Note: the PDK is modified. The flow below ran on ASAP7 with modified .lib files, in which the cells' delays, pin capacitances and power were randomly rescaled. The results are therefore not those of the original ASAP7. The other PDK files (.lef, .gds, wire RC) are unchanged.

<file path="src/rtl/complex_mul_seq_pkg.sv">
// Shared types and constants for the time-multiplexed complex multiplier.
// The controller state type and the add/sub select encoding live here so the
// controller and the multiply-accumulate unit agree on them.
package complex_mul_seq_pkg;

  // One state per multiplier cycle, bracketed by the idle and result-hold states
  typedef enum logic [2:0] {
    IDLE = 3'd0,
    MRR  = 3'd1,
    MII  = 3'd2,
    MIR  = 3'd3,
    MRI  = 3'd4,
    DONE = 3'd5
  } state_t;

  localparam logic OP_SUM = 1'b0;
  localparam logic OP_SUB = 1'b1;

endpackage

</file>
<file path="src/rtl/cmul_mac_unit.sv">
// Single WIDTH-bit multiplier feeding one add/sub stage with an accumulator.
// The product keeps only the low WIDTH bits and add/sub wraps modulo 2^WIDTH.
// result is combinational (acc op product) so the controller can capture it
// in the same cycle the operands are presented.
module cmul_mac_unit
  import complex_mul_seq_pkg::*;
#(
  parameter int WIDTH = 8
) (
  input  logic             clk,
  input  logic             rst_n,
  input  logic [WIDTH-1:0] mul_a,
  input  logic [WIDTH-1:0] mul_b,
  input  logic             op_sel,
  input  logic             acc_load,
  input  logic             acc_accum,
  output logic [WIDTH-1:0] result
);

  logic [WIDTH-1:0] product;
  logic [WIDTH-1:0] acc;

  // Low half of the product is identical for signed and unsigned operands
  always_comb begin
    product = mul_a * mul_b;
    if (op_sel == OP_SUB) begin
      result = acc - product;
    end else begin
      result = acc + product;
    end
  end

  // Accumulator either starts a new partial sum or folds in the current result
  always_ff @(posedge clk or negedge rst_n) begin
    if (!rst_n) begin
      acc <= '0;
    end else if (acc_load) begin
      acc <= product;
    end else if (acc_accum) begin
      acc <= result;
    end
  end

endmodule

</file>
<file path="src/rtl/complex_mul_seq.sv">
// Time-multiplexed complex multiplier: (aR + j aI) * (bR + j bI) computed over
// four cycles with one multiplier and one add/sub accumulator, valid/ready on
// both sides. Defining COMPLEX_MUL_SEQ_CONJ_EN adds the conj_b input, which
// selects A * conj(B) for the operand set accepted alongside it.
module complex_mul_seq
  import complex_mul_seq_pkg::*;
#(
  parameter int WIDTH = 8
) (
  input  logic             clk,
  input  logic             rst_n,
  input  logic             in_valid,
  output logic             in_ready,
  input  logic [WIDTH-1:0] a_real,
  input  logic [WIDTH-1:0] a_imag,
  input  logic [WIDTH-1:0] b_real,
  input  logic [WIDTH-1:0] b_imag,
`ifdef COMPLEX_MUL_SEQ_CONJ_EN
  input  logic             conj_b,
`endif
  output logic             out_valid,
  input  logic             out_ready,
  output logic [WIDTH-1:0] out_real,
  output logic [WIDTH-1:0] out_imag
);

  state_t           state;
  logic [WIDTH-1:0] a_real_q;
  logic [WIDTH-1:0] a_imag_q;
  logic [WIDTH-1:0] b_real_q;
  logic [WIDTH-1:0] b_imag_q;
  logic             conj_q;

  logic [WIDTH-1:0] mul_a;
  logic [WIDTH-1:0] mul_b;
  logic             op_sel;
  logic             acc_load;
  logic             acc_accum;
  logic [WIDTH-1:0] mac_result;

`ifdef COMPLEX_MUL_SEQ_CONJ_EN
  // Conjugate request is captured with the operands so it stays fixed per job
  always_ff @(posedge clk or negedge rst_n) begin
    if (!rst_n) begin
      conj_q <= 1'b0;
    end else if (state == IDLE && in_valid && in_ready) begin
      conj_q <= conj_b;
    end
  end
`else
  assign conj_q = 1'b0;
`endif

  // Operand routing and add/sub choice for each multiplier cycle
  always_comb begin
    mul_a     = a_real_q;
    mul_b     = b_real_q;
    op_sel    = OP_SUM;
    acc_load  = 1'b0;
    acc_accum = 1'b0;
    case (state)
      MRR: begin
        acc_load = 1'b1;
      end
      MII: begin
        mul_a     = a_imag_q;
        mul_b     = b_imag_q;
        op_sel    = conj_q ? OP_SUM : OP_SUB;
        acc_accum = 1'b1;
      end
      MIR: begin
        mul_a    = a_imag_q;
        mul_b    = b_real_q;
        acc_load = 1'b1;
      end
      MRI: begin
        mul_b     = b_imag_q;
        op_sel    = conj_q ? OP_SUB : OP_SUM;
        acc_accum = 1'b1;
      end
      default: begin
      end
    endcase
  end

  cmul_mac_unit #(
    .WIDTH(WIDTH)
  ) u_mac (
    .clk      (clk),
    .rst_n    (rst_n),
    .mul_a    (mul_a),
    .mul_b    (mul_b),
    .op_sel   (op_sel),
    .acc_load (acc_load),
    .acc_accum(acc_accum),
    .result   (mac_result)
  );

  // Sequencer: accept, four multiply cycles, then hold the result until taken
  always_ff @(posedge clk or negedge rst_n) begin
    if (!rst_n) begin
      state     <= IDLE;
      in_ready  <= 1'b1;
      out_valid <= 1'b0;
      out_real  <= '0;
      out_imag  <= '0;
      a_real_q  <= '0;
      a_imag_q  <= '0;
      b_real_q  <= '0;
      b_imag_q  <= '0;
    end else begin
      case (state)
        IDLE: begin
          if (in_valid && in_ready) begin
            a_real_q <= a_real;
            a_imag_q <= a_imag;
            b_real_q <= b_real;
            b_imag_q <= b_imag;
            in_ready <= 1'b0;
            state    <= MRR;
          end
        end
        MRR: begin
          state <= MII;
        end
        MII: begin
          out_real <= mac_result;
          state    <= MIR;
        end
        MIR: begin
          state <= MRI;
        end
        MRI: begin
          out_imag  <= mac_result;
          out_valid <= 1'b1;
          state     <= DONE;
        end
        DONE: begin
          if (out_valid && out_ready) begin
            out_valid <= 1'b0;
            in_ready  <= 1'b1;
            state     <= IDLE;
          end
        end
        default: begin
          out_valid <= 1'b0;
          in_ready  <= 1'b1;
          state     <= IDLE;
        end
      endcase
    end
  end

endmodule

</file>
<file path="config.mk">
export PLATFORM = asap7
export DESIGN_NAME = complex_mul_seq
export DESIGN_NICKNAME = d
export VERILOG_FILES = /design/src/rtl/complex_mul_seq_pkg.sv /design/src/rtl/cmul_mac_unit.sv /design/src/rtl/complex_mul_seq.sv
export SDC_FILE = /design/constraint.sdc
export NUM_CORES = 1
export LEC_CHECK = 0
export ABC_AREA = 1
export BUFFER_PORTS_ARGS = -buffer_cell BUFx2_ASAP7_75t_R
export CAP_MARGIN = 20
export CORE_ASPECT_RATIO = 0.75
export CORE_MARGIN = 1
export CORE_UTILIZATION = 50
export CORNER = TC
export CTS_BUF_LIST = BUFx8_ASAP7_75t_R
export CTS_CLUSTER_SIZE = 30
export DETAILED_ROUTE_END_ITERATION = 7
export HOLD_SLACK_MARGIN = 2.0
export PLACE_DENSITY_LB_ADDON = 0.15
export SYNTH_ARGS = -nofsm -noshare
export SYNTH_HDL_FRONTEND = slang
export SYNTH_SLANG_ARGS = --single-unit
export TC_NLDM_LIB_FILES = /design/modified/asap7sc7p5t_AO_RVT_TT_nldm_211120.lib /design/modified/asap7sc7p5t_INVBUF_RVT_TT_nldm_220122.lib /design/modified/asap7sc7p5t_OA_RVT_TT_nldm_211120.lib /design/modified/asap7sc7p5t_SIMPLE_RVT_TT_nldm_211120.lib /design/modified/asap7sc7p5t_SEQ_RVT_TT_nldm_220123.lib
export TNS_END_PERCENT = 100
</file>
<file path="constraint.sdc">
# times in ps, capacitances in fF
create_clock -name clk -period 910 [get_ports clk]
set_clock_uncertainty 15 [all_clocks]
set_input_delay 45.5 -clock clk [delete_from_list [all_inputs] [get_ports clk]]
set_output_delay 45.5 -clock clk [all_outputs]
set_load 1 [all_outputs]
</file>
<file path="asap7_excerpts/config.mk">
# From asap7/config.mk (excerpt)
# A value set with ?= is a default, which the design's own settings replace.
export DONT_USE_CELLS          = *x1p*_ASAP7* *xp*_ASAP7*
export DONT_USE_CELLS          += SDF* ICG*
export MIN_ROUTING_LAYER       ?= M2
export MIN_CLK_ROUTING_LAYER   ?= M4
export MAX_ROUTING_LAYER       ?= M7
</file>
<file path="asap7_excerpts/tech.lef">
# From asap7/lef/asap7_tech_1x_201209.lef (excerpt)
LAYER M2
  TYPE ROUTING ;
  DIRECTION HORIZONTAL ;
  WIDTH 0.018 ;
  PITCH 0.045 0.036 ;
END M2
LAYER M3
  TYPE ROUTING ;
  DIRECTION VERTICAL ;
  PITCH 0.036 ;
  WIDTH 0.018 ;
END M3
LAYER M4
  TYPE ROUTING ;
  DIRECTION HORIZONTAL ;
  PITCH 0.048 ;
  WIDTH 0.024 ;
END M4
LAYER M5
  TYPE ROUTING ;
  DIRECTION VERTICAL ;
  PITCH 0.048 ;
  WIDTH 0.024 ;
END M5
LAYER M6
  TYPE ROUTING ;
  DIRECTION HORIZONTAL ;
  PITCH 0.064 ;
  WIDTH 0.032 ;
END M6
LAYER M7
  TYPE ROUTING ;
  DIRECTION VERTICAL ;
  PITCH 0.064 ;
  WIDTH 0.032 ;
  TYPE ROUTING ;
  DIRECTION VERTICAL ;
END M7
# From asap7/lef/asap7sc7p5t_28_R_1x_220121a.lef (excerpt)
SITE asap7sc7p5t
  CLASS CORE ;
  SIZE 0.054 BY 0.270 ;
END asap7sc7p5t
</file>
<file path="asap7_excerpts/setRC.tcl">
# From asap7/setRC.tcl (excerpt)
# kohm/um and fF/um, for estimates until the routed wires are extracted.
set_layer_rc -layer M2 -resistance 4.62311E-02 -capacitance 1.84542E-01
set_layer_rc -layer M3 -resistance 3.63251E-02 -capacitance 1.53955E-01
set_layer_rc -layer M4 -resistance 2.03083E-02 -capacitance 1.89434E-01
set_layer_rc -layer M5 -resistance 1.93005E-02 -capacitance 1.71593E-01
set_layer_rc -layer M6 -resistance 1.18619E-02 -capacitance 1.76146E-01
set_layer_rc -layer M7 -resistance 1.25311E-02 -capacitance 1.47030E-01
set_wire_rc -signal -resistance 3.23151E-02 -capacitance 1.73323E-01
set_wire_rc -clock -resistance 5.13971E-02 -capacitance 1.44549E-01
</file>
<file path="asap7_excerpts/modified/cells.lib">
/* modified .lib (not the original values) */
/* Excerpt of the modified library that the flow read. It holds, for a selection of cell families,
   the type with the most instances after synthesis of the first run. Some cells of the worst setup
   path after layout of the first run are included. Delay tables are given for some arcs of that
   path, cut to the rows and columns near its slews and loads. Of an arc's conditions, only those
   that set its delay on the path are kept. Further tables are examples, with their first few index
   points only. Units and nominal conditions, the same in each file, are given once. Everything else
   is left out. */
/* /design/modified/asap7sc7p5t_AO_RVT_TT_nldm_211120.lib (modified) */
library (asap7sc7p5t_AO_RVT_TT_nldm_211120) {
  delay_model : table_lookup;
  capacitive_load_unit (1,ff);
  leakage_power_unit : "1pW";
  time_unit : "1ps";
  voltage_unit : "1V";
  nom_voltage : 0.7;
  lu_table_template (delay_template_7x7_x1) {
    variable_1 : input_net_transition;
    variable_2 : total_output_net_capacitance;
  }
  power_lut_template (power_template_7x7_x1) {
    variable_1 : input_transition_time;
    variable_2 : total_output_net_capacitance;
  }
  cell (AO21x1_ASAP7_75t_R) {
    area : 0.08748;
    leakage_power () {
      value : 183.213;
    }
    pin (Y) {
      direction : output;
      function : "(A1 * A2) + (B)";
      timing () {
        related_pin : "A1";
        timing_sense : positive_unate;
        timing_type : combinational;
        cell_rise (delay_template_7x7_x1) {
          index_1 ("5, 10");
          index_2 ("0.72, 1.44, 2.88");
          values ( \
            "10.9385, 13.0855, 16.9867", \
            "11.6654, 13.8113, 17.7089" \
          );
        }
      }
      internal_power () {
        related_pin : "B";
        when : "(!A1 * !A2)";
        rise_power (power_template_7x7_x1) {
          index_1 ("5, 10, 20");
          index_2 ("0.72, 1.44");
          values ( \
            "0.109158, 0.113536", \
            "0.104665, 0.108796", \
            "0.100263, 0.103744" \
          );
        }
      }
    }
    pin (A1) {
      direction : input;
      capacitance : 0.467061;
    }
    pin (A2) {
      direction : input;
      capacitance : 0.478817;
    }
    pin (B) {
      direction : input;
      capacitance : 0.479419;
    }
  }
}
/* /design/modified/asap7sc7p5t_INVBUF_RVT_TT_nldm_220122.lib (modified) */
library (asap7sc7p5t_INVBUF_RVT_TT_nldm_211120) {
  lu_table_template (delay_template_7x7_x1) {
    variable_1 : input_net_transition;
    variable_2 : total_output_net_capacitance;
  }
  cell (BUFx2_ASAP7_75t_R) {
    area : 0.0729;
    leakage_power () {
      value : 137.79;
    }
    pin (Y) {
      direction : output;
      function : "A";
      timing () {
        related_pin : "A";
        timing_sense : positive_unate;
        timing_type : combinational;
        cell_rise (delay_template_7x7_x1) {
          index_1 ("5, 10, 20");
          index_2 ("1.44, 2.88, 5.76");
          values ( \
            "16.4535, 19.6749, 25.4798", \
            "18.1807, 21.3344, 27.2457", \
            "21.3194, 24.4944, 30.2737" \
          );
        }
      }
    }
    pin (A) {
      direction : input;
      capacitance : 0.550307;
    }
  }
  cell (INVx1_ASAP7_75t_R) {
    area : 0.04374;
    leakage_power () {
      value : 83.3888;
    }
    pin (Y) {
      direction : output;
      function : "!A";
    }
    pin (A) {
      direction : input;
      capacitance : 0.681921;
    }
  }
  cell (INVx2_ASAP7_75t_R) {
    area : 0.05832;
    pin (Y) {
      direction : output;
      function : "!A";
      timing () {
        related_pin : "A";
        timing_sense : negative_unate;
        timing_type : combinational;
        cell_fall (delay_template_7x7_x1) {
          index_1 ("40, 80");
          index_2 ("2.88, 5.76, 11.52");
          values ( \
            "12.7833, 17.9313, 25.7247", \
            "16.9505, 24.154, 34.6098" \
          );
        }
      }
    }
    pin (A) {
      direction : input;
      capacitance : 1.31209;
    }
  }
}
/* /design/modified/asap7sc7p5t_OA_RVT_TT_nldm_211120.lib (modified) */
library (asap7sc7p5t_OA_RVT_TT_nldm_211120) {
  lu_table_template (delay_template_7x7_x1) {
    variable_1 : input_net_transition;
    variable_2 : total_output_net_capacitance;
  }
  cell (OAI21x1_ASAP7_75t_R) {
    area : 0.11664;
    leakage_power () {
      value : 158.296;
    }
    pin (Y) {
      direction : output;
      function : "(!A1 * !A2) + (!B)";
      timing () {
        related_pin : "A2";
        timing_sense : negative_unate;
        timing_type : combinational;
        cell_rise (delay_template_7x7_x1) {
          index_1 ("10, 20, 40");
          index_2 ("0.72, 1.44");
          values ( \
            "7.01454, 8.72094", \
            "8.49498, 10.3252", \
            "10.6625, 12.8471" \
          );
        }
      }
    }
    pin (A1) {
      direction : input;
      capacitance : 1.09015;
    }
    pin (A2) {
      direction : input;
      capacitance : 0.933447;
    }
    pin (B) {
      direction : input;
      capacitance : 1.22568;
    }
  }
}
/* /design/modified/asap7sc7p5t_SIMPLE_RVT_TT_nldm_211120.lib (modified) */
library (asap7sc7p5t_SIMPLE_RVT_TT_nldm_211120) {
  lu_table_template (delay_template_7x7_x1) {
    variable_1 : input_net_transition;
    variable_2 : total_output_net_capacitance;
  }
  power_lut_template (power_template_7x7_x1) {
    variable_1 : input_transition_time;
    variable_2 : total_output_net_capacitance;
  }
  cell (AND2x2_ASAP7_75t_R) {
    area : 0.08748;
    pin (Y) {
      direction : output;
      function : "(A * B)";
      timing () {
        related_pin : "A";
        timing_sense : positive_unate;
        timing_type : combinational;
        cell_rise (delay_template_7x7_x1) {
          index_1 ("20, 40, 80, 160");
          index_2 ("1.44, 2.88");
          values ( \
            "25.9569, 29.9901", \
            "30.2496, 34.3503", \
            "36.4169, 40.6932", \
            "44.5976, 49.0642" \
          );
        }
      }
    }
    pin (A) {
      direction : input;
      capacitance : 0.439827;
    }
    pin (B) {
      direction : input;
      capacitance : 0.478953;
    }
  }
  cell (AND3x1_ASAP7_75t_R) {
    area : 0.08748;
    leakage_power () {
      value : 119.904;
    }
    pin (Y) {
      direction : output;
      function : "(A * B * C)";
    }
    pin (A) {
      direction : input;
      capacitance : 0.536677;
    }
    pin (B) {
      direction : input;
      capacitance : 0.503244;
    }
    pin (C) {
      direction : input;
      capacitance : 0.502584;
    }
  }
  cell (FAx1_ASAP7_75t_R) {
    area : 0.20412;
    leakage_power () {
      value : 265.236;
    }
    pin (CON) {
      direction : output;
      function : "(!A * !B) + (!A * !CI) + (!B * !CI)";
    }
    pin (SN) {
      direction : output;
      function : "(A * B * !CI) + (A * !B * CI) + (!A * B * CI) + (!A * !B * !CI)";
      timing () {
        related_pin : "CI";
        timing_sense : positive_unate;
        timing_type : combinational;
        when : "(!A * B)";
        cell_fall (delay_template_7x7_x1) {
          index_1 ("5, 10, 20, 40");
          index_2 ("1.44, 2.88, 5.76");
          values ( \
            "51.0009, 78.3055, 132.749", \
            "52.3361, 79.7935, 134.266", \
            "55.2449, 83.0716, 137.4", \
            "61.5653, 89.3565, 143.503" \
          );
        }
      }
      timing () {
        related_pin : "CI";
        timing_sense : non_unate;
        timing_type : combinational;
        cell_fall (delay_template_7x7_x1) {
          index_1 ("5, 10, 20, 40");
          index_2 ("0.72, 1.44, 2.88, 5.76");
          values ( \
            "37.1123, 51.0009, 78.3055, 132.749", \
            "38.4021, 52.3361, 79.7935, 134.266", \
            "41.3284, 55.2449, 83.0716, 137.4", \
            "47.7779, 61.5653, 89.3565, 143.503" \
          );
        }
      }
    }
    pin (A) {
      direction : input;
      capacitance : 1.69907;
    }
    pin (B) {
      direction : input;
      capacitance : 1.85694;
    }
    pin (CI) {
      direction : input;
      capacitance : 1.38985;
    }
  }
  cell (NAND2x1_ASAP7_75t_R) {
    area : 0.08748;
    leakage_power () {
      value : 88.4984;
    }
    pin (Y) {
      direction : output;
      function : "(!A) + (!B)";
      timing () {
        related_pin : "A";
        timing_sense : negative_unate;
        timing_type : combinational;
        cell_rise (delay_template_7x7_x1) {
          index_1 ("5, 10");
          index_2 ("0.72, 1.44, 2.88");
          values ( \
            "10.0658, 12.9411, 18.5491", \
            "11.7297, 14.6994, 20.2887" \
          );
        }
      }
    }
    pin (A) {
      direction : input;
      capacitance : 0.831754;
    }
    pin (B) {
      direction : input;
      capacitance : 0.831878;
    }
  }
  cell (NOR2x1_ASAP7_75t_R) {
    area : 0.08748;
    leakage_power () {
      value : 102.578;
    }
    pin (Y) {
      direction : output;
      function : "(!A * !B)";
      timing () {
        related_pin : "B";
        timing_sense : negative_unate;
        timing_type : combinational;
        cell_rise (delay_template_7x7_x1) {
          index_1 ("10, 20, 40");
          index_2 ("1.44, 2.88, 5.76, 11.52");
          values ( \
            "7.89223, 11.3909, 18.3568, 32.274", \
            "9.81162, 13.4063, 20.396, 34.2672", \
            "12.6566, 17.2736, 24.4573, 38.3643" \
          );
        }
      }
      internal_power () {
        related_pin : "B";
        rise_power (power_template_7x7_x1) {
          index_1 ("5, 10");
          index_2 ("0.72, 1.44, 2.88");
          values ( \
            "0.266855, 0.272085, 0.275843", \
            "0.258394, 0.266442, 0.268674" \
          );
        }
      }
    }
    pin (A) {
      direction : input;
      capacitance : 0.851156;
    }
    pin (B) {
      direction : input;
      capacitance : 0.864603;
    }
  }
  cell (OR2x2_ASAP7_75t_R) {
    area : 0.08748;
    leakage_power () {
      value : 225.279;
    }
    pin (Y) {
      direction : output;
      function : "(A) + (B)";
      timing () {
        related_pin : "A";
        timing_sense : positive_unate;
        timing_type : combinational;
        cell_rise (delay_template_7x7_x1) {
          index_1 ("5, 10");
          index_2 ("1.44, 2.88");
          values ( \
            "11.5879, 13.7008", \
            "12.6928, 14.8157" \
          );
        }
      }
    }
    pin (A) {
      direction : input;
      capacitance : 0.440844;
    }
    pin (B) {
      direction : input;
      capacitance : 0.453065;
    }
  }
  cell (TIEHIx1_ASAP7_75t_R) {
    area : 0.04374;
    leakage_power () {
      value : 1.59584;
    }
    pin (H) {
      direction : output;
      function : "1";
    }
  }
  cell (XNOR2x2_ASAP7_75t_R) {
    area : 0.16038;
    pin (Y) {
      direction : output;
      function : "(A * B) + (!A * !B)";
      timing () {
        related_pin : "A";
        timing_sense : positive_unate;
        timing_type : combinational;
        when : "B";
        cell_fall (delay_template_7x7_x1) {
          index_1 ("40, 80, 160");
          index_2 ("1.44, 2.88");
          values ( \
            "21.3473, 23.513", \
            "25.9531, 28.2556", \
            "32.5223, 34.9866" \
          );
        }
      }
    }
    pin (A) {
      direction : input;
      capacitance : 1.14773;
    }
    pin (B) {
      direction : input;
      capacitance : 1.10961;
    }
  }
  cell (XOR2x2_ASAP7_75t_R) {
    area : 0.16038;
    leakage_power () {
      value : 339.799;
    }
    pin (Y) {
      direction : output;
      function : "(A * !B) + (!A * B)";
    }
    pin (A) {
      direction : input;
      capacitance : 1.08659;
    }
    pin (B) {
      direction : input;
      capacitance : 1.147;
    }
  }
}
/* /design/modified/asap7sc7p5t_SEQ_RVT_TT_nldm_220123.lib (modified) */
library (asap7sc7p5t_SEQ_RVT_TT_nldm_220123) {
  lu_table_template (delay_template_7x7) {
    variable_1 : input_net_transition;
    variable_2 : total_output_net_capacitance;
  }
  power_lut_template (passive_power_template_7x1) {
    variable_1 : input_transition_time;
  }
  cell (DFFASRHQNx1_ASAP7_75t_R) {
    area : 0.37908;
    leakage_power () {
      value : 455.917;
    }
    pin (QN) {
      direction : output;
      function : "IQN";
      timing () {
        related_pin : "CLK";
        timing_sense : non_unate;
        timing_type : rising_edge;
        cell_rise (delay_template_7x7) {
          index_1 ("10, 20, 40");
          index_2 ("1.44, 2.88, 5.76");
          values ( \
            "55.8678, 64.0612, 77.6049", \
            "59.1056, 67.2901, 80.8291", \
            "64.4462, 72.6413, 86.1841" \
          );
        }
      }
    }
    pin (CLK) {
      direction : input;
      capacitance : 0.499931;
      internal_power () {
        when : "(!D * !RESETN * !SETN * !QN)";
        rise_power (passive_power_template_7x1) {
          index_1 ("5, 10, 20");
          values ( \
            "0.269684, 0.266749, 0.26182" \
          );
        }
      }
    }
    pin (D) {
      direction : input;
      capacitance : 0.606613;
    }
    pin (RESETN) {
      direction : input;
      capacitance : 0.798973;
    }
    pin (SETN) {
      direction : input;
      capacitance : 1.16581;
    }
    ff (IQN,IQNN) {
      clear : "!SETN";
      clocked_on : "CLK";
      next_state : "!D";
      preset : "!RESETN";
    }
  }
}
</file>
The following results are with the modified .lib, not the original.
Yosys cells after proc, flatten, opt, wreduce, memory -nomap -nowiden
Index checks and enable logic that the tools add are counted.
{"block": "op_classes", "addsub": 2, "mul": 1, "eq_ne": 7, "mux": 16, "bitwise": 2, "reduce_logical": 13}
{"operator": "$mux 8", "count": 5}
{"operator": "$pmux 3 s6", "count": 1}
{"operator": "$add 8x8->8", "count": 1}
{"operator": "$mul 8x8->8", "count": 1}
{"operator": "$reduce_or 4->1", "count": 2}
{"operator": "$sub 8x8->8", "count": 1}
{"operator": "$eq 3x2->1 const B", "count": 2}
{"operator": "$eq 3x3->1 const B", "count": 2}
{"operator": "$mux 1", "count": 6}
{"operator": "$mux 3", "count": 2}
{"operator": "$pmux 1 s3", "count": 2}
{"operator": "$reduce_and 2->1", "count": 3}
{"operator": "$reduce_or 2->1", "count": 3}
{"operator": "$ne 2x2->1 const B", "count": 2}
{"operator": "$eq 3x1->1 const B", "count": 1}
{"operator": "$logic_not 3->1", "count": 1}
{"operator": "$reduce_and 3->1", "count": 1}
{"operator": "$logic_and 1x1->1", "count": 2}
{"operator": "$not 1->1", "count": 2}
{"operator": "$reduce_bool 2->1", "count": 1}
{"block": "word_totals", "regBits": 61, "output_inout_bits": 18, "elab_cells": 51}

Longest topological paths before layout
Gate-level depths: netlist of the first run.
{"block": "logic_depth", "word_depth": 8, "ltp_mapped": 27, "depth_no_buf": 27}

Modules after synthesis
Synthesis of the first run repeated with hierarchy kept, for this count alone.
{"block": "unflattened", "cells_unflattened": 497, "area_unflattened_um2": 66.558}
{"module": "complex_mul_seq", "n_inst": 1, "cells_per_inst": 246, "area_each_um2": 37.952, "seq_area_each_um2": 20.091}
{"module": "cmul_mac_unit", "n_inst": 1, "cells_per_inst": 251, "area_each_um2": 28.606, "seq_area_each_um2": 3.033}

Worst setup path after synthesis of the first run
OpenSTA, ideal clock, no wires.
{"block": "synth_path", "kind": "register -> register", "startpoint": "reg state[1]", "endpoint": "reg out_imag[7]", "setup_time_ps": 19.7, "t_arrival_ps": 640.4, "slack_ps": 234.9, "path_stages_with_launch": 25, "n_path_buf": 1, "period_less_slack_ps": 675.1, "cell_sequence": "DFFASRHQNx1 > INVx2 > NOR3x2 > NOR2x2 > BUFx12f > NOR2x1 > NOR2x1 > INVx2 > NOR2x1 > FAx1 > INVx1 > AND3x1 > AND3x1 > FAx1 > XNOR2x2 > FAx1 > FAx1 > FAx1 > AND2x2 > NOR2x1 > INVx1 > NOR2x1 > NOR3x1 > NOR2x2 > OAI21x1"}
{"block": "synth_via", "elab_chain_cells": 6, "elab_cells_between_ends": 12, "cone_classes": "2 x add/sub; 1 x mul; 3 x eq/ne; 4 x mux; 2 x reduce/logical"}
{"element": "start: declaration", "line_no": "complex_mul_seq.sv:27", "source": "state_t state;"}
{"element": "start signal: assignment", "line_no": "complex_mul_seq.sv:102", "source": "state <= IDLE;"}
{"element": "start signal: assignment", "line_no": "complex_mul_seq.sv:120", "source": "state <= MRR;"}
{"element": "start signal: assignment", "line_no": "complex_mul_seq.sv:124", "source": "state <= MII;"}
{"element": "$eq 3x2->1 or $eq 3x3->1 (tied branches)", "line_no": "complex_mul_seq.sv:61, complex_mul_seq.sv:112"}
{"element": "$reduce_or 2->1 (no line)"}
{"element": "$mux 8", "line_no": "complex_mul_seq.sv:61", "source": "case (state)"}
{"element": "$mul 8x8->8", "line_no": "cmul_mac_unit.sv:25", "source": "product = mul_a * mul_b;"}
{"element": "$add 8x8->8 or $sub 8x8->8 (tied branches)", "line_no": "cmul_mac_unit.sv:29, cmul_mac_unit.sv:27"}
{"element": "$mux 8", "line_no": "cmul_mac_unit.sv:26", "source": "if (op_sel == OP_SUB) begin"}
{"element": "end signal: assignment", "line_no": "complex_mul_seq.sv:134", "source": "out_imag <= mac_result;"}
{"element": "end: declaration", "line_no": "complex_mul_seq.sv:24", "source": "output logic [WIDTH-1:0] out_imag"}
Parallel ways exist; a longest one is shown, timed or not.
A chain may end at the register's enable or synchronous reset.

Worst setup path after layout of the first run
{"block": "layout_path", "startpoint": "reg state[2]", "endpoint": "reg u_mac.acc[7]"}
{"block": "layout_via", "elab_chain_cells": 8, "elab_cells_between_ends": 19, "cone_classes": "2 x add/sub; 1 x mul; 4 x eq/ne; 8 x mux; 4 x reduce/logical"}
{"element": "$eq 3x2->1 or $eq 3x3->1 (tied branches)", "line_no": "complex_mul_seq.sv:61"}
{"element": "$reduce_or 2->1 (no line)"}
{"element": "$mux 8", "line_no": "complex_mul_seq.sv:61"}
{"element": "$mul 8x8->8", "line_no": "cmul_mac_unit.sv:25"}
{"element": "$add 8x8->8 or $sub 8x8->8 (tied branches)", "line_no": "cmul_mac_unit.sv:29, cmul_mac_unit.sv:27"}
{"element": "$mux 8", "line_no": "cmul_mac_unit.sv:26"}
{"element": "$mux 8", "line_no": "cmul_mac_unit.sv:39", "source": "end else if (acc_accum) begin"}
{"element": "$mux 8", "line_no": "cmul_mac_unit.sv:37", "source": "end else if (acc_load) begin"}
{"element": "end signal: assignment", "line_no": "cmul_mac_unit.sv:38", "source": "acc <= product;"}
{"element": "end signal: assignment", "line_no": "cmul_mac_unit.sv:40", "source": "acc <= result;"}
{"element": "end: declaration", "line_no": "cmul_mac_unit.sv:21", "source": "logic [WIDTH-1:0] acc;"}
Parallel ways exist; a longest one is shown, timed or not. The select of a mux whose other input is x is not followed.

The excerpt's cells in the synthesized netlist of the first run
{"lib_cell": "NOR2x1", "count": 84, "area_um2": 7.348}
{"lib_cell": "INVx1", "count": 75, "area_um2": 3.280}
{"lib_cell": "DFFASRHQNx1", "count": 61, "area_um2": 23.124}
{"lib_cell": "AO21x1", "count": 42, "area_um2": 3.674}
{"lib_cell": "OAI21x1", "count": 27, "area_um2": 3.149}
{"lib_cell": "NAND2x1", "count": 24, "area_um2": 2.100}
{"lib_cell": "XOR2x2", "count": 21, "area_um2": 3.368}
{"lib_cell": "AND3x1", "count": 18, "area_um2": 1.575}
{"lib_cell": "FAx1", "count": 17, "area_um2": 3.470}
{"lib_cell": "BUFx2", "count": 16, "area_um2": 1.166}
{"lib_cell": "XNOR2x2", "count": 9, "area_um2": 1.443}
{"lib_cell": "AND2x2", "count": 8, "area_um2": 0.700}
{"lib_cell": "INVx2", "count": 4, "area_um2": 0.233}
{"lib_cell": "OR2x2", "count": 1, "area_um2": 0.087}
{"lib_cell": "TIEHIx1", "count": 1, "area_um2": 0.044}
{"lib_cell": "other types (19)", "count": 82, "area_um2": 11.110}
{"lib_cell": "total", "count": 490, "area_um2": 65.872}

Worst setup path after layout of the first run, arc by arc
With extracted wires. A load is pins plus wire; the timer also models wire resistance, so a delay can differ from the table's value at that load.
{"block": "layout_launch", "kind": "register -> register", "launch_clk_at_ps": 52.3}
{"lib_cell": "DFFASRHQNx1", "pins": "CLK to QN", "edge_in_out": "rise to rise", "wire_delay_in_ps": 0.0, "in_slew_ps": 16.0, "load_fF": 5.05, "arc_delay_ps": 75.9, "out_arrival_ps": 128.2}
{"lib_cell": "INVx2", "pins": "A to Y", "edge_in_out": "rise to fall", "wire_delay_in_ps": 0.5, "in_slew_ps": 57.3, "load_fF": 6.11, "arc_delay_ps": 20.7, "out_arrival_ps": 149.4}
{"lib_cell": "NOR3x2", "pins": "A to Y", "edge_in_out": "fall to rise", "wire_delay_in_ps": 1.1, "in_slew_ps": 25.7, "load_fF": 25.89, "arc_delay_ps": 36.7, "out_arrival_ps": 187.3}
{"lib_cell": "NOR2x2", "pins": "B to Y", "edge_in_out": "rise to fall", "wire_delay_in_ps": 5.8, "in_slew_ps": 83.8, "load_fF": 16.94, "arc_delay_ps": 36.1, "out_arrival_ps": 229.1}
{"lib_cell": "INVx3", "pins": "A to Y", "edge_in_out": "fall to rise", "wire_delay_in_ps": 0.8, "in_slew_ps": 48.8, "load_fF": 9.44, "arc_delay_ps": 22.6, "out_arrival_ps": 252.4}
{"lib_cell": "NOR2x1", "pins": "B to Y", "edge_in_out": "rise to fall", "wire_delay_in_ps": 1.6, "in_slew_ps": 30.8, "load_fF": 2.63, "arc_delay_ps": 13.7, "out_arrival_ps": 267.6}
{"lib_cell": "NOR2x1", "pins": "B to Y", "edge_in_out": "fall to rise", "wire_delay_in_ps": 0.3, "in_slew_ps": 19.1, "load_fF": 4.21, "arc_delay_ps": 16.2, "out_arrival_ps": 284.1}
{"lib_cell": "NOR2x1", "pins": "B to Y", "edge_in_out": "rise to fall", "wire_delay_in_ps": 0.5, "in_slew_ps": 26.4, "load_fF": 1.98, "arc_delay_ps": 11.4, "out_arrival_ps": 296.0}
{"lib_cell": "FAx1", "pins": "CI to SN", "edge_in_out": "fall to fall", "wire_delay_in_ps": 0.1, "in_slew_ps": 13.1, "load_fF": 2.78, "arc_delay_ps": 78.5, "out_arrival_ps": 374.6}
{"lib_cell": "INVx1", "pins": "A to Y", "edge_in_out": "fall to rise", "wire_delay_in_ps": 0.1, "in_slew_ps": 85.6, "load_fF": 0.64, "arc_delay_ps": 15.4, "out_arrival_ps": 390.2}
{"lib_cell": "AND3x1", "pins": "C to Y", "edge_in_out": "rise to rise", "wire_delay_in_ps": 0.0, "in_slew_ps": 17.7, "load_fF": 2.79, "arc_delay_ps": 39.5, "out_arrival_ps": 429.7}
{"lib_cell": "AND3x1", "pins": "C to Y", "edge_in_out": "rise to rise", "wire_delay_in_ps": 0.1, "in_slew_ps": 34.4, "load_fF": 1.43, "arc_delay_ps": 35.7, "out_arrival_ps": 465.5}
{"lib_cell": "FAx1", "pins": "CI to SN", "edge_in_out": "rise to fall", "wire_delay_in_ps": 0.1, "in_slew_ps": 21.4, "load_fF": 3.60, "arc_delay_ps": 96.2, "out_arrival_ps": 561.7}
{"lib_cell": "XNOR2x2", "pins": "A to Y", "edge_in_out": "fall to fall", "wire_delay_in_ps": 0.3, "in_slew_ps": 109.4, "load_fF": 1.92, "arc_delay_ps": 29.1, "out_arrival_ps": 591.2}
{"lib_cell": "FAx1", "pins": "B to CON", "edge_in_out": "fall to rise", "wire_delay_in_ps": 0.1, "in_slew_ps": 9.5, "load_fF": 1.52, "arc_delay_ps": 28.6, "out_arrival_ps": 619.9}
{"lib_cell": "FAx1", "pins": "CI to CON", "edge_in_out": "rise to fall", "wire_delay_in_ps": 0.1, "in_slew_ps": 50.0, "load_fF": 1.62, "arc_delay_ps": 33.4, "out_arrival_ps": 653.4}
{"lib_cell": "FAx1", "pins": "CI to CON", "edge_in_out": "fall to rise", "wire_delay_in_ps": 0.1, "in_slew_ps": 40.1, "load_fF": 1.63, "arc_delay_ps": 37.4, "out_arrival_ps": 691.0}
{"lib_cell": "AND2x2", "pins": "A to Y", "edge_in_out": "rise to rise", "wire_delay_in_ps": 0.1, "in_slew_ps": 51.9, "load_fF": 2.09, "arc_delay_ps": 33.9, "out_arrival_ps": 725.0}
{"lib_cell": "NOR2x1", "pins": "B to Y", "edge_in_out": "rise to fall", "wire_delay_in_ps": 0.1, "in_slew_ps": 17.4, "load_fF": 3.20, "arc_delay_ps": 12.3, "out_arrival_ps": 737.5}
{"lib_cell": "INVx1", "pins": "A to Y", "edge_in_out": "fall to rise", "wire_delay_in_ps": 0.1, "in_slew_ps": 17.5, "load_fF": 0.88, "arc_delay_ps": 8.6, "out_arrival_ps": 746.2}
{"lib_cell": "NOR2x1", "pins": "A to Y", "edge_in_out": "rise to fall", "wire_delay_in_ps": 0.0, "in_slew_ps": 9.5, "load_fF": 1.24, "arc_delay_ps": 7.5, "out_arrival_ps": 753.7}
{"lib_cell": "NOR3x1", "pins": "A to Y", "edge_in_out": "fall to rise", "wire_delay_in_ps": 0.1, "in_slew_ps": 8.6, "load_fF": 1.82, "arc_delay_ps": 9.1, "out_arrival_ps": 762.9}
{"lib_cell": "NOR2x2", "pins": "A to Y", "edge_in_out": "rise to fall", "wire_delay_in_ps": 0.2, "in_slew_ps": 14.9, "load_fF": 3.23, "arc_delay_ps": 9.3, "out_arrival_ps": 772.4}
{"lib_cell": "OAI21x1", "pins": "A2 to Y", "edge_in_out": "fall to rise", "wire_delay_in_ps": 0.2, "in_slew_ps": 10.8, "load_fF": 0.65, "arc_delay_ps": 7.0, "out_arrival_ps": 779.6}
{"block": "layout_capture", "t_arrival_ps": 779.7, "required_time_ps": 929.1, "slack_ps": 149.4}

The following results are with the modified .lib, not the original.
==> summary.md, run 1 <==
| Metric | Value |
|---|---|
| Max_cap viols | 0 |
| Root buffer cell | BUFx8 |
| Yosys warns | 1 |
| GP Congestion | 0.568 |
| Syn-to-layout area delta | 16.4% |
| Post-route minimum period | between 700 and 800 ps |
| Remaining Overflow, GRT | 0 |
| CTS tree | built |
| Period Utilization, post-route | 0.836 |
| CTS clk-pin slew, worst paths | 16 ps |
| Status | completed |
| Post-layout util | 0.599 |
| Total Wirelength | 1250 microns |
| CP arrival | ~780 ps |
| Critical Path Source | state[2] |
| Worst hold path class | in -> reg |
| Internal power | approximately 0.00010 W |
| Seq cells post-synth | 61 |
| Final cell count without fillers | roughly 700 |
| Htree depth | 3 |
| I/O pins | 54 |
| Antenna Cells | 0 |
| WL M2 | between 500 and 600 microns |
| Share of cells above drive strength 1 | 0.274 |
| Vias in the first global route | between 4000 and 5000 |
| Max Fclk | approximately 1.3 GHz |
| R2R setup slack | approximately 150 ps |
| CP Capture Type | flip-flop |
| Synthesized area per cell | between 0.1 and 0.15 sq um |
| Unique masters post-synth | 34 |
| P per Cell Area | approximately 1900 nW/um^2 |
| Cell Rows | 36 |
| Routed wl M4 | around 130 microns |
| Dpl cells | about 660 |
| CP max FO | 27 |
| TNS Setup | 0 ps |
| Cell count after synthesis | 490 |
| Slew Viols, Final | 0 |
| Synthesized area | 65.9 sq um |
| Clock Latency Late Sink | 52 ps |
| Max transition margin | 0.351 |
| CP bufs+invs | 4 |
| Sequential area share after synthesis | 0.351 |
| Via/cell ratio | 6.51 |
| First-pass GRT wire length | about 2100 microns |
| 1st-iter DRT viols | 123 |
| CP cell instances | INVx2, NOR3x2, NOR2x2, INVx3, NOR2x1, NOR2x1, NOR2x1, FAx1, INVx1, AND3x1, AND3x1, FAx1, XNOR2x2, FAx1, FAx1, FAx1, AND2x2, NOR2x1, INVx1, NOR2x1, NOR3x1, NOR2x2, OAI21x1 |
| Hold Buf Count CTS | 19 |
| Setup bufs post-CTS | 0 |
| Largest stage delay, worst path | about 96 ps |
| Routed len/inst | 1.81 microns |
| DRC viols | 0 |
| Post-synth top flop | DFFASRHQNx1 |
| Worst slew pin tran | 208 ps |
| Unrepaired setup endpoints after global routing | false |
| Initial core utilization | 0.514 |
| # port buffers | 53 |
| Sw Pwr | between 0.00004 and 0.00005 W |
| Switching share of power | 0.287 |
| Routed Antenna Nets | 0 |
| Die area | ~180 sq um |
| Total CTS buffers | 9 |
| Crit Path Class | reg -> reg |
| Die H | 11.9 microns |
| PostCTS Resize Cnt | 0 |
| Slowest cell on crit path | FAx1 |
| Pin count of the biggest net entering global routing | 62 |
| All-layer global routing usage | 0.0910 |
| Core Area | ~130 sq um |
| Sequential power share | 0.352 |
| Setup Viol. Count Final | 0 |
| Final Hold Vio Count | 0 |
| Peak supply drop | 0.815 mV |
| P_leak | between 90 and 100 nW |
| Die width | between 15 and 20 microns |
| Part of the power in the clock network | 0.591 |
| CTS Sinks | 61 |
| RR Startpoint | state[2] |
| M3 wire len | 557 microns |
| Comb pwr share | 0.057 |
| Vias post-DR | ~4500 |
| Post-synth ARST share | 1.00 |
| Critical Path RT | around 930 ps |
| DP HPWL | 983 microns |
| Nets@finish | between 600 and 700 |
| Worst path top cell family by delay | adder cells |
| Clk buf depth | 2 |
| Drt first pass iters | 3 |
| Type of origin of the critical path | flip-flop |
| HP Start | a_real[3] |
[sequential cells by signal (all words and copies together), names as in the netlist]
signal / flops
a_real_q: 8
state: 3
b_imag_q: 8
in_ready: 1
u_mac.acc: 8
out_imag: 8
a_imag_q: 8
out_valid: 1
b_real_q: 8
out_real: 8
[synth_stat cells (9+ instances only)]
| cell | count | area (sq um) |
|---|---|---|
| NOR2x1 | 84 | 7.35 |
| INVx1 | 75 | 3.28 |
| DFFASRHQNx1 | 61 | 23.1 |
| AO21x1 | 42 | 3.67 |
| OAI21x1 | 27 | 3.15 |
| NAND2x1 | 24 | 2.10 |
| OA21x2 | 24 | 2.45 |
| XOR2x2 | 21 | 3.37 |
| AND3x1 | 18 | 1.57 |
| FAx1 | 17 | 3.47 |
| BUFx2 | 16 | 1.17 |
| AOI21x1 | 12 | 1.40 |
| NOR3x1 | 12 | 1.92 |
| NOR2x2 | 10 | 1.46 |
| XNOR2x2 | 9 | 1.44 |
[worst min-delay path: cells and delay by family]
| kind | cells | cell delay (ps) |
|---|---|---|
| buffers and inverters | 1 | 14 |
| and+or+nand+nor | 1 | 15 |
| AOI/OAI and AO/OA | 1 | 11 |
[layout by cell type (no fill, tap or decap)]
| cell type | n |
|---|---|
| XOR2x1 | 5 |
| TIEHIx1 | 61 |
| NAND2x1 | 24 |
| OAI22x1 | 1 |
| BUFx8 | 10 |
| INVx4 | 1 |
| OR3x1 | 1 |
| AND3x1 | 18 |
| INVx2 | 4 |
| NOR3x2 | 2 |
| NAND2x2 | 1 |
| BUFx2 | 72 |
| AO22x1 | 2 |
| NOR2x2 | 10 |
| AO32x1 | 2 |
| DFFASRHQNx1 | 61 |
| NOR3x1 | 12 |
| AO21x1 | 42 |
| OAI21x1 | 27 |
| AOI221x1 | 1 |
| BUFx3 | 1 |
| INVx3 | 2 |
| AOI211x1 | 1 |
| OR2x2 | 1 |
| AO221x1 | 1 |
| AOI21x1 | 12 |
| XNOR2x2 | 9 |
| XOR2x2 | 21 |
| FAx1 | 17 |
| INVx1 | 75 |
| OA21x2 | 24 |
| AND4x1 | 1 |
| INVx5 | 4 |
| AOI22x1 | 3 |
| NOR2x1 | 84 |
| AND2x2 | 8 |
[stage by stage]
step / power, W / worst slack, ps / cell area [sq um] / hold slack [ps]
floorplan: 0.0000547 / 235 / 68.5 / 4.90
global placement: 0.0000593 / 181 / 73.0 / 35.3
detailed placement: 0.0000593 / 155 / 73.0 / 35.5
CTS: 0.000147 / 152 / 76.7 / 4.98
global route: 0.000150 / 114 / 76.7 / 4.59
finish: 0.000146 / 149 / 76.7 / 5.04
[power groups by stage]
stage / clock network [W] / registers, W / logic (W)
final: 0.0000862 / 0.0000514 / 0.00000825
after detailed placement: 0 / 0.0000527 / 0.00000666
after global placement: 0 / 0.0000527 / 0.00000666
after global routing: 0.0000900 / 0.0000513 / 0.00000885
after CTS: 0.0000874 / 0.0000514 / 0.00000818
after floorplan: 0 / 0.0000527 / 0.00000202
[cell type report]
type / count / area (sq um)
repair buffers: 73 / 5.34
clock buffers: 10 / 1.75
clock inverters: 6 / 0.569
well taps: 72 / 2.10
multi-input cells: 330 / 37.5
inverters: 80 / 3.59
fillers: 686 / 51.4
tie cells: 61 / 2.67
flip-flops and latches: 61 / 23.1
[metal layers]
metal	part of all wire	track usage
M4	0.11	0.0278
M6	0	0
M7	0	0
M5	0.035	0.0272
M2	0.41	0.232
M3	0.44	0.163
[logic make-up (layout without fill, tap and decap cells)]
kind of cell | count (synthesis) | in the layout | share of synthesized area
buffers and inverters | 98 | 169 | 0.0784
AO/OA/AOI/OAI | 116 | 116 | 0.186
other | 1 | 61 | 0.000664
XOR/XNOR | 35 | 35 | 0.0863
AND/OR/NAND/NOR | 162 | 162 | 0.245
flip-flops | 61 | 61 | 0.351
adder cells (fa/ha/maj) | 17 | 17 | 0.0527
[path summary, 6_finish.rpt]
check | end | cells after the start
max | u_mac.acc[7] | 23
min | a_real_q[3] | 3
max reg2reg | u_mac.acc[7] | 23
min reg2reg | out_valid | 1
max in group asynchronous | in_ready | 2
min in group asynchronous | a_real_q[0] | 2
No activity file was read; power rests on OpenSTA's default activity.
==> run 2, diff against run 1 <==
==> constraint.sdc (replaced) <==
# times in ps, capacitances in fF
create_clock -name clk -period 630 [get_ports clk]
set_clock_uncertainty 15 [all_clocks]
set_input_delay 31.5 -clock clk [delete_from_list [all_inputs] [get_ports clk]]
set_output_delay 31.5 -clock clk [all_outputs]
set_load 1 [all_outputs]
The following results are with the modified .lib, not the original.
==> run 2 against run 1 <==
  * The flow now finishes with violations (negative setup slack)
  * Final area up 12%
  * Sequential power up 44%
  * Register-to-register slack worse by 160 ps
  * Core utilization up 7.4 points
  * Largest cell class unchanged
  * Largest power group unchanged
  * Non-clock buffer count up 101
  * Clock-buffer cell count down 1
==> summary.md, run 2 (synthesis results as in run 1) <==
| Metric | Value |
|---|---|
| CP bufs+invs | 6 (+2) |
| Clk buf depth | 2 (unchanged) |
| Worst path top cell family by delay | adder cells |
| Final Hold Vio Count | 0 (unchanged) |
| Root buffer cell | BUFx8 |
| Vias in the first global route | 4877 (+13%) |
| Crit Path Class | reg -> reg |
| Peak supply drop | 1.45 mV (+78%) |
| Core Area | 128 sq um (unchanged) |
| DRC viols | 0 (unchanged) |
| Violated checks | negative setup slack |
| RR Endpoint | out_imag[7] |
| Htree depth | 3 (unchanged) |
| Max Fclk | 1.56 GHz (+19%) |
| Total CTS buffers | 9 (unchanged) |
| CTS clk-pin slew, worst paths | 17 ps (about the same) |
| Worst setup margin | -10.5 ps (-160 ps) |
| Routed Antenna Nets | 0 (unchanged) |
| Die area | 182 sq um (unchanged) |
| All-layer global routing usage | 0.0965 (+0.00541) |
| CP arrival | 659 ps (-120 ps) |
| Most frequent cells in the layout | BUFx2 (108), NOR2x1 (79), INVx1 (76), DFFASRHQNx1 (61), TIEHIx1 (61) |
| Share of cells above drive strength 1 | 0.384 (+0.110) |
| Post-route minimum period | 640 ps (-120 ps) |
| Total power | 0.000209 W (+43%) |
| Fillers | 661 (-3.6%) |
| Period Utilization, post-route | 1.02 (+0.181) |
| CP max FO | 6 (-78%) |
| Multi-input logic area | 38.1 sq um (+1.6%) |
| Max transition margin | 0.372 (+0.0212) |
| CP cell instances | BUFx6f, NOR3x2, NOR2x2, INVx3, AO21x1, AND2x4, XNOR2x2, AO32x1, FAx1, FAx1, INVx1, FAx1, INVx1, FAx1, BUFx3, XOR2x2, FAx1, AND2x2, NOR2x1, INVx1, NOR2x1, NOR3x1, NOR2x2, OAI21x1 |
| Worst hold path class | in -> async |
| Clock Latency Late Sink | 53 ps (about the same) |
| Antenna Cells | 0 (unchanged) |
| Total Wirelength | 1330 microns (+5.7%) |
| Post-layout util | 0.672 (+0.0735) |
| Syn-to-layout area delta | 30.7% |
| Nets@finish | 770 (+15%) |
| Initial core utilization | 0.514 (unchanged) |
| Slew Viols, Final | 0 (unchanged) |
| Worst r2r path cells | 24 (+4.3%) |
| Setup Viol. Count Final | 3 (+3) |
| 1st-iter DRT viols | 85 (-31%) |
| Unrepaired setup endpoints after global routing | true |
| CTS Sinks | 61 (unchanged) |
| Routed len/inst | 1.67 microns (-7.7%) |
| P_leak | 112 nW (+20%) |
| Max_cap viols | 0 (unchanged) |
| Critical Path RT | 649 ps (-280 ps) |
| CTS tree | built |
| RR Startpoint | state[1] |
| R2R setup slack | -10 ps (-160 ps) |
| CP Capture Type | flip-flop |
| Slowest cell on crit path | DFFASRHQNx1 |
| P per Cell Area | 2420 nW/um^2 (+27%) |
| First-pass GRT wire length | 2240 microns (+7.6%) |
| Status | complete, but fails checks |
| GP Congestion | 0.558 (-1.8%) |
| Storage element area | 23.1 sq um (unchanged) |
| Most used cell, CP | FAx1 |
| Most common cell after layout, fill and taps aside | BUFx2 |
| Cell Rows | 36 (unchanged) |
| Die H | 11.9 microns (unchanged) |
| Dpl ws | -45.0 ps (-200 ps) |
| Vias post-DR | 4941 (+9.5%) |
| Type of origin of the critical path | flip-flop |
| Die width | 15.3 microns (unchanged) |
| Via/cell ratio | 6.22 (-4.4%) |
| Drt first pass iters | 3 (unchanged) |
| I/O pins | 54 (unchanged) |
| # port buffers | 53 (unchanged) |
| Worst slew pin tran | 201 ps (-6.78 ps) |
| Remaining Overflow, GRT | 0 (unchanged) |
| DP HPWL | 1050 microns (+6.7%) |
| Largest stage delay, worst path | 64 ps (-32 ps) |
| Pin count of the biggest net entering global routing | 53 (-15%) |
==> run 2: cell type report <==
type | count | area share
tap | 72 | 0.0244
timing repair buffer | 174 | 0.163
sequential | 61 | 0.269
clock buffer | 9 | 0.0183
multi-input combinational | 330 | 0.443
tie | 61 | 0.0310
inverter | 80 | 0.0422
clock inverter | 7 | 0.00948
==> run 2: stage by stage <==
step | instance area, sq um | cells | hold slack, ps | TNS (ps)
after floorplan | 68.9 | 550 | -9.10 | -118
after global placement | 78.4 | 712 | 31.7 | -81.2
after detailed placement | 78.4 | 712 | 32.0 | -165
after CTS | 85.6 | 790 | 6.20 | -23.2
after global routing | 86.1 | 794 | 7.09 | -111
final | 86.1 | 794 | 6.00 | -30.2
==> run 2: worst max-delay path by stage <==
stage	cells after the start	startpoint	to
floorplan	24	state[1]	out_imag[7]
global placement	22	state[1]	out_imag[7]
detailed placement	22	state[1]	out_imag[7]
CTS	23	state[2]	out_imag[7]
global route	25	state[1]	out_real[7]
finish	24	state[1]	out_imag[7]
==> run 2: what timing repair did <==
action | 4_1_cts | 5_1_grt
pin swaps | 10 | 2
gates cloned | 0 | 0
endpoints found under the hold margin | 62 | 0
hold buffers | 55 | 0
endpoints found under the setup margin | 6 | 6
setup buffers | 7 | 4
gates resized for setup | 3 | 3
==> run 2: metal layers <==
metal / GRT usage / up-vias / wire, microns
M2: 0.237 / 2732 / 529
M5: 0.0240 / 0 / 41
M3: 0.186 / 276 / 632
M6: 0 / 0 / 0
M1: - / 1889 / -
M4: 0.0267 / 44 / 122
M7: 0 / - / 0
==> run 2: where the power goes <==
group          internal (W)  switching, W
Clock             0.0000650     0.0000533
Combinational    0.00000848    0.00000754
Sequential        0.0000741             0
==> run 2: worst min-delay path: stages <==
cell	delay (ps)
BUFx2	13
BUFx2	15
BUFx2	45
==> run 3, diff against run 2 <==
--- a/config.mk
+++ b/config.mk
@@ -5,7 +5,6 @@
 export SDC_FILE = /design/constraint.sdc
 export NUM_CORES = 1
 export LEC_CHECK = 0
-export ABC_AREA = 1
 export BUFFER_PORTS_ARGS = -buffer_cell BUFx2_ASAP7_75t_R
 export CAP_MARGIN = 20
 export CORE_ASPECT_RATIO = 0.75
The following results are with the modified .lib, not the original.
==> run 3 against run 2 <==
  * The flow still finishes with violations (negative setup slack)
  * Highest routed layer unchanged
  * Critical path type unchanged
  * Cell count shrank 6.9%
  * Non-clock buffer count rose by 7
  * Global-route usage rose by 0.33 points
  * Sequential cell count is the same
  * Clock-buffer cell count is the same
  * Die area is 6.7% lower
  * Synthesized area decreased by 7.9%
  * Wire length is 0.23% higher
  * Register-to-register slack got worse by 17 ps
  * Maximum frequency decreased by 2.6%
  * Via count fell by 3.6%
  * First-iteration DRC count is 26% higher
==> summary.md, run 3 <==
| Metric | Value |
|---|---|
| Setup crit end | u_mac.acc[7] |
| Largest family of logic cells by synthesized area | simple AND/OR/NAND/NOR gates |
| Root buffer cell | BUFx8 |
| Multi-input logic area | 35.2 sq um (-7.8%) |
| Pin count of the biggest net entering global routing | 65 (+23%) |
| Nets@finish | 717 (-6.9%) |
| Xor and xnor area share after synthesis | 0.116 (+0.0293) |
| CTS clk-pin slew, worst paths | 16 ps (about the same) |
| Routed Antenna Nets | 0 (unchanged) |
| Routed len/inst | 1.80 microns (+7.7%) |
| Largest stage delay, worst path | 70 ps (+6 ps) |
| Vias in the first global route | 4530 (-7.1%) |
| Post-synth ARST share | 1.00 (unchanged) |
| Clock Latency Late Sink | 52 ps (about the same) |
| RR Endpoint | u_mac.acc[7] |
| Vias post-DR | 4764 (-3.6%) |
| Crit Path Class | reg -> reg |
| CP Capture Type | flip-flop |
| Htree depth | 3 (unchanged) |
| Worst r2r path cells | 20 (-17%) |
| Yosys warns | 1 (unchanged) |
| CTS Sinks | 61 (unchanged) |
| Critical Path RT | 650 ps (+2 ps) |
| Remaining Overflow, GRT | 0 (unchanged) |
| Max Fclk | 1.52 GHz (-2.6%) |
| Unique masters post-synth | 35 (+2.9%) |
| Violated checks | negative setup slack |
| Most frequent cells in the layout | BUFx2 (120), DFFASRHQNx1 (61), TIEHIx1 (61), BUFx3 (57), AO21x1 (55) |
| 1st-iter DRT viols | 107 (+26%) |
| Drt first pass iters | 3 (unchanged) |
| Status | complete, but fails checks |
| Syn-to-layout area delta | 33.9% |
| Most common cell after layout, fill and taps aside | BUFx2 |
| Worst setup margin | -27.5 ps (-17.0 ps) |
| Total Wirelength | 1330 microns (+0.23%) |
| Simple-Gate Fraction of Synth Area | 0.219 (-0.0254) |
| Clk buf depth | 2 (unchanged) |
| Total CTS buffers | 9 (unchanged) |
| RR Startpoint | state[2] |
| DRC viols | 0 (unchanged) |
| Adder-Cell Fraction of Synth Area | 0.0637 (+0.0110) |
| Slowest cell on crit path | DFFASRHQNx1 |
| Slew Viols, Final | 0 (unchanged) |
| CP max FO | 7 (+1) |
| Cell Rows | 35 (-2.8%) |
| Type of origin of the critical path | flip-flop |
| Antenna Cells | 0 (unchanged) |
| Storage element area | 23.1 sq um (unchanged) |
| Area fraction in compound gates after synthesis | 0.165 (-0.0217) |
| CTS tree | built |
| Commonest cells in the netlist | DFFASRHQNx1 (61), AO21x1 (55), NOR2x1 (51) |
| Via/cell ratio | 6.45 (+3.6%) |
| Synthesized area per cell | 0.141 sq um (+4.7%) |
| Post-route minimum period | 658 ps (+17.0 ps) |
| Fillers | 643 (-2.7%) |
| Most used cell, CP | FAx1 |
| Period Utilization, post-route | 1.04 (+0.0270) |
| Post-synth top area share | 0.381 (+0.0301) |
| # port buffers | 53 (unchanged) |
| Setup Viol. Count Final | 6 (+3) |
| Area leader, netlist | DFFASRHQNx1 |
| GP Congestion | 0.583 (+4.6%) |
| Worst hold path class | in -> async |
| Max transition margin | 0.397 (+0.0245) |
| Max_cap viols | 0 (unchanged) |
| Core Area | 120 sq um (-6.4%) |
| Most frequent cell after synthesis | DFFASRHQNx1 |
| All-layer global routing usage | 0.0998 (+0.00334) |
| Seq cells post-synth | 61 (unchanged) |
| CP arrival | 678 ps (+19 ps) |
| DP HPWL | 998 microns (-4.8%) |
| Post-synth top flop | DFFASRHQNx1 |
| Most area-consuming cells after synthesis | DFFASRHQNx1 (38%), AO21x1 (7.9%), NOR2x1 (7.4%) |
| First-pass GRT wire length | 2140 microns (-4.4%) |
| Cell count after synthesis | 431 (-12%) |
| Sequential area share after synthesis | 0.381 (+0.0301) |
| Final Hold Vio Count | 0 (unchanged) |
| Die area | 170 sq um (-6.7%) |
| Share of cells above drive strength 1 | 0.474 (+0.0902) |
| Initial core utilization | 0.506 (-0.00845) |
| Die H | 11.5 microns (-3.4%) |
| Unrepaired setup endpoints after global routing | true |
| Synthesized area | 60.7 sq um (-7.9%) |
| CP cell instances | XOR2x2, AND3x1, NOR2x1, BUFx3, AND2x4, MAJx2, FAx1, FAx1, INVx1, FAx1, INVx1, FAx1, BUFx3, XNOR2x2, FAx1, XNOR2x2, XNOR2x1, XNOR2x2, XNOR2x1, AO222x2 |
| Critical Path Source | state[2] |
| Dpl ws | -29.8 ps (+15.2 ps) |
| Worst slew pin tran | 193 ps (-7.84 ps) |
| I/O pins | 54 (unchanged) |
| Die width | 14.7 microns (-3.5%) |
| R2R setup slack | -28 ps (-17 ps) |
[run 3: cells by family after synthesis]
logic type / count (synthesis)
AND/OR/NAND/NOR: 149
AO/OA/AOI/OAI: 99
flip-flops: 61
buffers and inverters: 58
XOR/XNOR: 43
adder cells (fa/ha/maj): 20
other: 1
[run 3: cell type report]
class                   count  share of cell area
tie cells                  61              0.0328
well taps                  70              0.0251
flip-flops and latches     61               0.285
multi-input cells         311               0.433
inverters                  39              0.0215
clock buffers               9              0.0194
repair buffers            181               0.176
clock inverters             7             0.00754
[run 3: worst min path at each step]
| stage | start | depth (start not counted) | slack [ps] | end |
|---|---|---|---|---|
| CTS | b_real[2] | 4 | 8 | b_real_q[2] |
| global route | b_real[5] | 4 | 7 | b_real_q[5] |
| detailed placement | b_imag[6] | 2 | 34 | b_imag_q[6] |
| global placement | b_imag[4] | 2 | 34 | b_imag_q[4] |
| finish | rst_n | 2 | 7 | out_real[1] |
| floorplan | rst_n | 0 | -9 | in_ready |
[run 3: what timing repair did]
item                                   CTS  global route
resized for setup                        8             7
pin swaps                               21            11
endpoints found under the hold margin   66             0
hold buffers                            67             0
setup buffers                           11             2
setup endpoints to repair                6             8
[run 3: worst max-delay path, delay by kind of cell, from the launching register on]
family	cells	cell delay, ps
flip-flops	1	70
XOR/XNOR	6	125
adder cells (fa/ha/maj)	6	269
AO/OA/AOI/OAI	1	16
AND/OR/NAND/NOR	3	66
buffers and inverters	4	77
[run 3: per-stage QoR]
| step | hold WS (ps) | utilization | area, sq um | cells | setup TNS [ps] |
|---|---|---|---|---|---|
| 2_1_floorplan | -9.10 | - | 63.5 | 491 | -114 |
| 4_1_cts | 8.06 | 0.672 | 80.6 | 737 | -95.0 |
| 3_5_place_dp | 33.9 | 0.601 | 72.1 | 643 | -97.6 |
| 3_3_place_gp | 33.7 | 0.601 | 72.1 | 643 | -65.6 |
| 5_1_grt | 6.54 | 0.677 | 81.2 | 739 | -293 |
| 6_report | 7.06 | 0.677 | 81.2 | 739 | -90.0 |
[run 3: layer usage]
layer  routed length [microns]  share of wire  track usage
M7                           0              0            0
M6                           0              0            0
M5                          39          0.029       0.0277
M4                         140           0.11       0.0296
M3                         631           0.48        0.190
M2                         516           0.39        0.244
Power of run 3 is not shown: default switching activity piles up to over one toggle a cycle in this logic, so the estimate is an artifact.
